`src/rtl/imem_loader.sv`:
```
// Boot-time instruction memory loader: parses MAGIC/LEN/payload frames, writes payload bytes and
// releases the CPU reset once a complete image is in memory. Define IMEM_LOADER_CHECKSUM_EN for a trailing CSUM byte.
module imem_loader #(
    parameter logic [31:0] BASE_ADDR = 32'h0000_0000,
    parameter int unsigned MEM_BYTES = 1024,
    parameter logic [7:0]  MAGIC     = 8'hA5
) (
    input  logic        I_clk,
    input  logic        I_rst_n,
    input  logic [7:0]  I_rx_data,
    input  logic        I_rx_valid,
    output logic        O_rx_ready,
    output logic        O_mem_we,
    output logic [31:0] O_mem_addr,
    output logic [7:0]  O_mem_wdata,
    output logic        O_cpu_rst_n,
    output logic        O_done,
    output logic        O_error
);
    localparam int unsigned LEN_W  = 32;
    localparam int unsigned BYTE_W = 8;
    localparam logic [LEN_W-1:0] MEM_LIMIT = LEN_W'(MEM_BYTES);

    typedef enum logic [2:0] {
        ST_IDLE  = 3'd0,
        ST_LEN   = 3'd1,
        ST_DATA  = 3'd2,
        ST_DONE  = 3'd3,
        ST_ERROR = 3'd4
`ifdef IMEM_LOADER_CHECKSUM_EN
        , ST_CSUM = 3'd5
`endif
    } state_t;

    // State entered once the payload is exhausted.
`ifdef IMEM_LOADER_CHECKSUM_EN
    localparam state_t ST_TAIL = ST_CSUM;
`else
    localparam state_t ST_TAIL = ST_DONE;
`endif

    state_t              state_q;
    state_t              state_nxt;
    logic [LEN_W-1:0]    len_q;
    logic [LEN_W-1:0]    len_nxt;
    logic [1:0]          len_cnt_q;
    logic [1:0]          len_cnt_nxt;
    logic [LEN_W-1:0]    idx_q;
    logic [LEN_W-1:0]    idx_nxt;
`ifdef IMEM_LOADER_CHECKSUM_EN
    logic [BYTE_W-1:0]   csum_q;
    logic [BYTE_W-1:0]   csum_nxt;
`endif
    logic                we_nxt;
    logic [LEN_W-1:0]    addr_nxt;
    logic [BYTE_W-1:0]   wdata_nxt;
    logic                done_nxt;
    logic                error_nxt;
    logic                cpu_rst_n_nxt;

    logic                accept;
    logic                is_magic;
    logic [LEN_W-1:0]    len_full;
    logic [LEN_W-1:0]    len_last;

    assign accept   = I_rx_valid && O_rx_ready;
    assign is_magic = (I_rx_data == MAGIC);
    // Length as it stands once the current byte is taken as the MSB.
    assign len_full = {I_rx_data, len_q[23:0]};
    assign len_last = len_q - LEN_W'(1);

    // State and all registered outputs
    always_ff @(posedge I_clk) begin
        if (!I_rst_n) begin
            state_q     <= ST_IDLE;
            len_q       <= '0;
            len_cnt_q   <= '0;
            idx_q       <= '0;
`ifdef IMEM_LOADER_CHECKSUM_EN
            csum_q      <= '0;
`endif
            O_rx_ready  <= 1'b0;
            O_mem_we    <= 1'b0;
            O_mem_addr  <= '0;
            O_mem_wdata <= '0;
            O_cpu_rst_n <= 1'b0;
            O_done      <= 1'b0;
            O_error     <= 1'b0;
        end else begin
            state_q     <= state_nxt;
            len_q       <= len_nxt;
            len_cnt_q   <= len_cnt_nxt;
            idx_q       <= idx_nxt;
`ifdef IMEM_LOADER_CHECKSUM_EN
            csum_q      <= csum_nxt;
`endif
            O_rx_ready  <= 1'b1;
            O_mem_we    <= we_nxt;
            O_mem_addr  <= addr_nxt;
            O_mem_wdata <= wdata_nxt;
            O_cpu_rst_n <= cpu_rst_n_nxt;
            O_done      <= done_nxt;
            O_error     <= error_nxt;
        end
    end

    // Next-state decode
    always_comb begin
        state_nxt = state_q;
        if (accept) begin
            case (state_q)
                ST_IDLE, ST_DONE, ST_ERROR: begin
                    if (is_magic) state_nxt = ST_LEN;
                end
                ST_LEN: begin
                    if (len_cnt_q == 2'd3) begin
                        if (len_full > MEM_LIMIT)    state_nxt = ST_ERROR;
                        else if (len_full == '0)     state_nxt = ST_TAIL;
                        else                         state_nxt = ST_DATA;
                    end
                end
                ST_DATA: begin
                    if (idx_q == len_last) state_nxt = ST_TAIL;
                end
`ifdef IMEM_LOADER_CHECKSUM_EN
                ST_CSUM: begin
                    state_nxt = (BYTE_W'(csum_q + I_rx_data) == '0) ? ST_DONE : ST_ERROR;
                end
`endif
                default: state_nxt = ST_IDLE;
            endcase
        end
    end

    // Datapath and output next values
    always_comb begin
        len_nxt     = len_q;
        len_cnt_nxt = len_cnt_q;
        idx_nxt     = idx_q;
`ifdef IMEM_LOADER_CHECKSUM_EN
        csum_nxt    = csum_q;
`endif
        we_nxt      = 1'b0;
        addr_nxt    = O_mem_addr;
        wdata_nxt   = O_mem_wdata;
        if (accept) begin
            case (state_q)
                ST_IDLE, ST_DONE, ST_ERROR: begin
                    if (is_magic) begin
                        len_nxt     = '0;
                        len_cnt_nxt = '0;
                        idx_nxt     = '0;
`ifdef IMEM_LOADER_CHECKSUM_EN
                        csum_nxt    = '0;
`endif
                    end
                end
                ST_LEN: begin
                    len_nxt[{len_cnt_q, 3'b000} +: BYTE_W] = I_rx_data;
                    len_cnt_nxt = len_cnt_q + 2'd1;
                end
                ST_DATA: begin
                    we_nxt    = 1'b1;
                    addr_nxt  = BASE_ADDR + idx_q;
                    wdata_nxt = I_rx_data;
                    idx_nxt   = idx_q + LEN_W'(1);
`ifdef IMEM_LOADER_CHECKSUM_EN
                    csum_nxt  = csum_q + I_rx_data;
`endif
                end
                default: ;
            endcase
        end
        done_nxt      = (state_nxt == ST_DONE);
        cpu_rst_n_nxt = (state_nxt == ST_DONE);
        error_nxt     = (state_nxt == ST_ERROR);
    end
endmodule

```
`config.mk`:
```
export PLATFORM = asap7
export DESIGN_NAME = imem_loader
export DESIGN_NICKNAME = d
export VERILOG_FILES = /design/src/rtl/imem_loader.sv
export SDC_FILE = /design/constraint.sdc
export NUM_CORES = 1
export LEC_CHECK = 0
export BUFFER_PORTS_ARGS = -buffer_cell BUFx2_ASAP7_75t_R
export CAP_MARGIN = 20
export CORE_MARGIN = 1
export CORE_UTILIZATION = 55
export CORNER = BC
export CTS_CLUSTER_SIZE = 28
export DETAILED_ROUTE_END_ITERATION = 6
export PLACE_DENSITY = 0.79
export SKIP_CTS_REPAIR_TIMING = 1
export SLEW_MARGIN = 40
export SYNTH_ARGS = -nofsm -noshare
export SYNTH_HDL_FRONTEND = slang
export SYNTH_SLANG_ARGS = --single-unit
```
`constraint.sdc`:
```
# times in ps, capacitances in fF
create_clock -name I_clk -period 270 [get_ports I_clk]
set_input_delay 40.5 -clock I_clk [delete_from_list [all_inputs] [get_ports I_clk]]
set_output_delay 40.5 -clock I_clk [all_outputs]
set_load 3 [all_outputs]
```
==> metrics.log, run 1 <==
[metrics] Starting Density: 55.5%
[metrics] sinks on the clock net: 113
[metrics] x dimension of the die: 14.8 um
[metrics] reg-to-reg startpoint: idx_q[3]$_SDFFE_PN0P_
[metrics] Die Area: 218 um^2
[metrics] IO Count: 56
[metrics] post-detailed-route count of antenna-violating nets: 0
[metrics] ratio of cells with drive above 1 in the final layout: 41.8%
[metrics] final worst hold slack: 8.08 ps
[metrics] final global-route overflow total: 0
[metrics] violation count after the first detailed-routing iteration: 199
[metrics] cell with the most instances after synthesis: DFFHQNx1_ASAP7_75t_R
[metrics] CORE AREA: 162 um^2
[metrics] unrepaired setup endpoints after global routing: no
[metrics] Max transition margin: 56.8%
[metrics] Pleak: 78.5 nW
[metrics] average instance area after synthesis: 0.129 um^2
[metrics] Placement Setup Slack: 0.880 ps
[metrics] kind of cell adding the most delay to the critical path: simple AND/OR/NAND/NOR gates
[metrics] power per unit of standard cell area: 15200 mW/mm^2
[metrics] number of synthesis warnings: 1
[metrics] Post-Syn Instances: 696
[metrics] area of combinational cells with multiple inputs: 49.7 um^2
[metrics] ys flop type: DFFHQNx1_ASAP7_75t_R
[metrics] worst setup slack after layout: 7.44 ps
[metrics] CTS tree: built
[metrics] IR Drop Worst-Case VDD: 4.35 mV
[metrics] Die Span Y: 14.8 um
[metrics] Seq/Total Area, Yosys: 36.7%
[metrics] maximum number of buffers from clock root to sink: 2
[metrics] detailed-route wire length: 1.79 mm
[metrics] maximum fanout count along the critical path: 5
[metrics] pin count of the biggest net entering global routing: 84
[metrics] Netlist Area Pre-Place: 89.8 um^2
[metrics] htree depth: 4
[metrics] clock period minus final worst setup slack: 263 ps
[metrics] quantity of I/O buffers inserted on ports: 55
[metrics] Sum Neg Setup Slack: 0 ps
[metrics] Yosys top cell area share: 36.7%
[metrics] max-slew violation count: 0
[metrics] upper clock frequency limit: 3810 MHz
[metrics] number of buffers inserted during clock tree synthesis: 17
[metrics] via count of the first global-routing pass: 5962
[metrics] Synth area leaders: DFFHQNx1_ASAP7_75t_R 37%, XOR2x2_ASAP7_75t_R 6.1%, OA211x2_ASAP7_75t_R 5.7%
[metrics] Std-Cell Rows: 47
[metrics] commonest cells in the synthesized netlist: 113 x DFFHQNx1_ASAP7_75t_R, 92 x INVx1_ASAP7_75t_R, 55 x AND2x2_ASAP7_75t_R, 52 x NAND2x1_ASAP7_75t_R, 44 x OA211x2_ASAP7_75t_R
[metrics] number of setup violations in the final report: 0
[metrics] clock tree skew after final layout: 3.84 ps
[metrics] run status: completed
[metrics] GR Util All Layers: 10.4%
[metrics] worst setup path category: flip-flop to flip-flop
[metrics] GP Congestion: 0.604
[metrics] final hold violation count: 0
[metrics] number of placed cells counting well taps: 862
[metrics] max-cap viol count: 0
[metrics] count of unresolved DRC violations after routing: 0
[metrics] Req. time, crit path: 321 ps
[metrics] cell-by-cell listing of the critical path: OR3x1, OR5x1, OR3x1, OR3x2, OR5x1, XOR2x2, AND2x4
[metrics] critical path data arrival time: 314 ps
[metrics] clock-pin slew on the worst setup and hold paths: 12 ps
[metrics] slowest cell delay on critical path: 45 ps
[metrics] Vias: 6505
[metrics] area added between synthesis and finish: 16.8%
[metrics] start point of the worst hold path: I_rx_data[0]
[metrics] Register Area: 33.0 um^2
[metrics] number of nets in the layout: 799
[metrics] cell at the root of the clock tree: BUFx4_ASAP7_75t_R
[metrics] slowest cell on the critical path: OR5x1_ASAP7_75t_R
[metrics] crit start category: flip-flop
[metrics] clock latency of the later-clocked register in the worst-skew pair: 62 ps
[metrics] synthesized flop and latch total: 113
[metrics] class of the tightest hold or removal check: primary input to flip-flop
[metrics] fraction of synthesis flops using an asynchronous set or reset pin: 0%
[metrics] first-pass GRT wire length: 2.85 mm
[metrics] portion of the clock cycle consumed by the worst path in the final layout: 97.2%
[metrics] non-filler cells, final: 895
[metrics] kind of end point of the critical path: flip-flop
[metrics] launching element of the worst setup path: idx_q[3]$_SDFFE_PN0P_
[metrics] HPWL Detailed: 1.40 mm
[metrics] distinct cell type count after synthesis: 34
[metrics] CP Buf/Inv Count: 0
[metrics] largest area contributor in the netlist: DFFHQNx1_ASAP7_75t_R
[metrics] via density per instance: 7.27
[metrics] diodes inserted: 0
[metrics] Syn Nets: 707
[metrics] number of fill cells: 782
[metrics] first-pass iteration count of the detailed router: 4
[metrics] final routed wire length divided by cell count: 2.00 um
[metrics] transition at the pin with the smallest max-transition slack: 138 ps
-- worst paths after layout --
check	to	slack [ps]	depth (start not counted)
setup / recovery	idx_q[31]$_SDFFE_PN0P_	7	7
hold / removal	O_mem_wdata[0]$_SDFFE_PN0P_	8	2
setup reg to reg	idx_q[31]$_SDFFE_PN0P_	7	7
hold reg to reg	O_mem_addr[19]$_SDFFE_PN0P_	52	2
-- power breakdown --
| part | internal [mW] | switching (mW) |
|---|---|---|
| clock network | 0.582 | 0.275 |
| logic | 0.0474 | 0.0490 |
| registers | 0.635 | 0.00138 |
| total | 1.26 | 0.326 |
-- layer usage --
metal / up-vias / part of all wire, % / wire length (um) / global-route usage [%]
M6: 0 / 0 / 0 / 0
M3: 371 / 50 / 894 / 21.2
M5: 0 / 2.4 / 43 / 3.00
M2: 3498 / 38 / 682 / 23.2
M7: - / 0 / 0 / 0
M4: 53 / 9.5 / 171 / 2.95
M1: 2583 / - / - / -
-- metrics by stage --
step / instance area (um^2) / utilization, % / total power [mW]
floorplan: 89.8 / - / 0.731
global placement: 98.7 / 61.0 / 0.749
detailed placement: 98.7 / 61.0 / 0.750
CTS: 105 / 64.7 / 1.59
global route: 105 / 64.8 / 1.62
finish: 105 / 64.8 / 1.59
-- cell usage in the layout (no fill, tap or decap), types with 6 or more instances in the layout --
cell	count
DFFHQNx1_ASAP7_75t_R	113
INVx1_ASAP7_75t_R	92
BUFx2_ASAP7_75t_R	58
BUFx3_ASAP7_75t_R	57
AND2x2_ASAP7_75t_R	55
NAND2x1_ASAP7_75t_R	52
OA211x2_ASAP7_75t_R	44
AND3x1_ASAP7_75t_R	39
XOR2x2_ASAP7_75t_R	34
AO22x1_ASAP7_75t_R	34
XNOR2x2_ASAP7_75t_R	30
AO21x1_ASAP7_75t_R	26
AND4x1_ASAP7_75t_R	24
OR3x1_ASAP7_75t_R	22
BUFx10_ASAP7_75t_R	16
OR4x1_ASAP7_75t_R	14
OAI21x1_ASAP7_75t_R	13
AND5x1_ASAP7_75t_R	12
AOI21x1_ASAP7_75t_R	9
OR5x1_ASAP7_75t_R	8
OR2x2_ASAP7_75t_R	7
BUFx12_ASAP7_75t_R	6
-- cell families after synthesis --
family / Yosys count / synth area share (%)
compound gates: 138 / 18.0
xor+xnor: 64 / 11.4
buf+inv: 135 / 8.15
flops: 113 / 36.7
simple gates: 246 / 25.8
-- registers in the layout (all words and copies together), names as in the netlist, 2 cells and up --
register	cells
O_mem_addr	32
idx_q	32
len_cnt_q	2
O_mem_wdata	8
len_q	32
state_q	3
-- final cells by class --
cell class	count	area share [%]
Clock inverter	4	0.306
Sequential cell	113	31.4
Multi-Input combinational cell	448	47.4
Tap cell	94	2.61
Timing Repair Buffer	116	9.07
Inverter	92	3.84
Clock buffer	28	5.33
Power figures use the tool's default switching activity.
==> run 2, diff against run 1 <==
BUFFER_PORTS_ARGS = -buffer_cell BUFx4_ASAP7_75t_R   (was -buffer_cell BUFx2_ASAP7_75t_R)
==> run 2 against run 1 <==
Net effect: first-iteration DRC count fell by 46%; sequential share of layout area fell by 0.42 points; die area did not move; register-to-register slack improved by 2 ps; count of clock-buffer cells in the layout fell by 1; combinational power rose by 2.3%; final cell count fell by 0.22%; non-clock buffer count fell by 1; wire length fell by 1.9%; hold slack got worse by 5.1 ps; via count fell by 0.63%; total power rose by 0.42%.
==> metrics.log, run 2 (synthesis results as in run 1) <==
[metrics] run status: completed
[metrics] HPWL Detailed: 1.38 mm
[metrics] Die Area: 218 um^2
[metrics] area added between synthesis and finish: 18.3%
[metrics] Clock power frac: 54.0%
[metrics] class of the tightest hold or removal check: primary input to flip-flop
[metrics] sequential cell fraction of total power: 39.8%
[metrics] most frequent cells in the layout: 113 x DFFHQNx1_ASAP7_75t_R, 92 x INVx1_ASAP7_75t_R, 56 x BUFx4_ASAP7_75t_R, 56 x BUFx3_ASAP7_75t_R, 55 x AND2x2_ASAP7_75t_R
[metrics] final hold violation count: 0
[metrics] Vias: 6464
[metrics] IO Count: 56
[metrics] number of nets in the layout: 798
[metrics] sinks on the clock net: 113
[metrics] count of unresolved DRC violations after routing: 0
[metrics] Regs by FF count: O_mem_addr (32), idx_q (32), len_q (32)
[metrics] CTS tree: built
[metrics] slowest cell on the critical path: OR5x1_ASAP7_75t_R
[metrics] Register Area: 33.0 um^2
[metrics] diodes inserted: 0
[metrics] maximum fanout count along the critical path: 5
[metrics] GP Congestion: 0.598
[metrics] clock tree skew after final layout: 3.53 ps
[metrics] first-pass GRT wire length: 2.80 mm
[metrics] maximum number of buffers from clock root to sink: 2
[metrics] upper clock frequency limit: 3830 MHz
[metrics] Die Span Y: 14.8 um
[metrics] quantity of I/O buffers inserted on ports: 55
[metrics] number of fill cells: 780
[metrics] clock period minus final worst setup slack: 261 ps
[metrics] CP Buf/Inv Count: 0
[metrics] IR Drop Worst-Case VDD: 4.34 mV
[metrics] detailed-route wire length: 1.76 mm
[metrics] kind of end point of the critical path: flip-flop
[metrics] via density per instance: 7.24
[metrics] most common cell after layout, fill and taps aside: DFFHQNx1_ASAP7_75t_R
[metrics] cell at the root of the clock tree: BUFx4_ASAP7_75t_R
[metrics] CORE AREA: 162 um^2
[metrics] htree depth: 4
[metrics] Max transition margin: 59.4%
[metrics] Pleak: 80.7 nW
[metrics] final global-route overflow total: 0
[metrics] max-cap viol count: 0
[metrics] area of combinational cells with multiple inputs: 49.6 um^2
[metrics] internal power: 1.27 mW
[metrics] pin count of the biggest net entering global routing: 84
[metrics] switching part of the total: 20.4%
[metrics] violation count after the first detailed-routing iteration: 108
[metrics] GR Util All Layers: 10.2%
[metrics] critical path data arrival time: 314 ps
[metrics] kind of cell adding the most delay to the critical path: simple AND/OR/NAND/NOR gates
[metrics] worst setup path category: flip-flop to flip-flop
[metrics] final worst hold slack: 3.03 ps
[metrics] Logic pwr share: 6.2%
[metrics] unrepaired setup endpoints after global routing: no
[metrics] number of buffers inserted during clock tree synthesis: 17
[metrics] Sum Neg Setup Slack: 0 ps
[metrics] via count of the first global-routing pass: 6067
[metrics] ratio of cells with drive above 1 in the final layout: 41.6%
[metrics] cell area after placement: 100 um^2
[metrics] clock latency of the later-clocked register in the worst-skew pair: 62 ps
[metrics] crit start category: flip-flop
[metrics] number of setup violations in the final report: 0
[metrics] Std-Cell Rows: 47
[metrics] post-detailed-route count of antenna-violating nets: 0
[metrics] slowest cell delay on critical path: 45 ps
[metrics] first-pass iteration count of the detailed router: 4
[metrics] Switching Power: 0.326 mW
[metrics] max-slew violation count: 0
[metrics] total power: 1.60 mW
[metrics] Final Cell Area: 106 um^2
[metrics] x dimension of the die: 14.8 um
[metrics] Starting Density: 55.5%
[metrics] transition at the pin with the smallest max-transition slack: 130 ps
[metrics] Req. time, crit path: 323 ps
[metrics] power per unit of standard cell area: 15000 mW/mm^2
[metrics] portion of the clock cycle consumed by the worst path in the final layout: 96.6%
[metrics] clock-pin slew on the worst setup and hold paths: 11 ps
[metrics] final routed wire length divided by cell count: 1.97 um
[metrics] cell-by-cell listing of the critical path: OR3x1, OR5x1, OR3x1, OR3x2, OR5x1, XOR2x2, AND2x4
run 2: cell count changes in the layout (fill, tap and decap cells not counted), sizes merged:
cell  previous run  this run
BUF            144       142
run 2: worst register-to-register path, delay by kind of cell, from the launching register on:
family,cells,stage delay [ps]
DFF,1,38
and+or+nand+nor,6,187
xor gates and xnor gates,1,28
run 2: area by class of cell:
cell class,count,area share (%)
clock buffer,27,5.27
clock inverter,4,0.302
inverter,92,3.79
multi-input combinational,448,46.6
sequential,113,31.0
tap,94,2.58
timing repair buffer,115,10.4
run 2: through the flow:
step	instances	util, %	setup WS (ps)
floorplan	696	-	1.00
global placement	862	62.1	-3.16
detailed placement	862	62.1	-4.03
CTS	893	65.7	7.90
global route	893	65.7	2.84
finish	893	65.7	9.24
run 2: power groups by stage:
stage,registers (mW),clock network (mW),logic (mW)
5_1_grt,0.636,0.887,0.102
4_1_cts,0.636,0.867,0.0984
2_1_floorplan,0.655,0,0.0766
6_report,0.636,0.862,0.0987
3_5_place_dp,0.655,0,0.0982
3_3_place_gp,0.655,0,0.0970
run 2: routing by layer:
| layer | GRT usage, % | wire length, um |
|---|---|---|
| M4 | 3.25 | 160 |
| M2 | 21.9 | 662 |
| M5 | 2.94 | 38 |
| M6 | 0 | 0 |
| M3 | 21.3 | 896 |
| M7 | 0 | 0 |
run 2: path summary, 6_finish.rpt:
| path | from | to | slack (ps) | cells past startpoint |
|---|---|---|---|---|
| worst max-delay path | idx_q[3]$_SDFFE_PN0P_ | idx_q[31]$_SDFFE_PN0P_ | 9 | 7 |
| worst min-delay path | I_rst_n | state_q[1]$_SDFF_PN0_ | 3 | 3 |
| worst max register to register | idx_q[3]$_SDFFE_PN0P_ | idx_q[31]$_SDFFE_PN0P_ | 9 | 7 |
| worst min register to register | O_mem_addr[22]$_SDFFE_PN0P_ | O_mem_addr[22]$_SDFFE_PN0P_ | 52 | 2 |
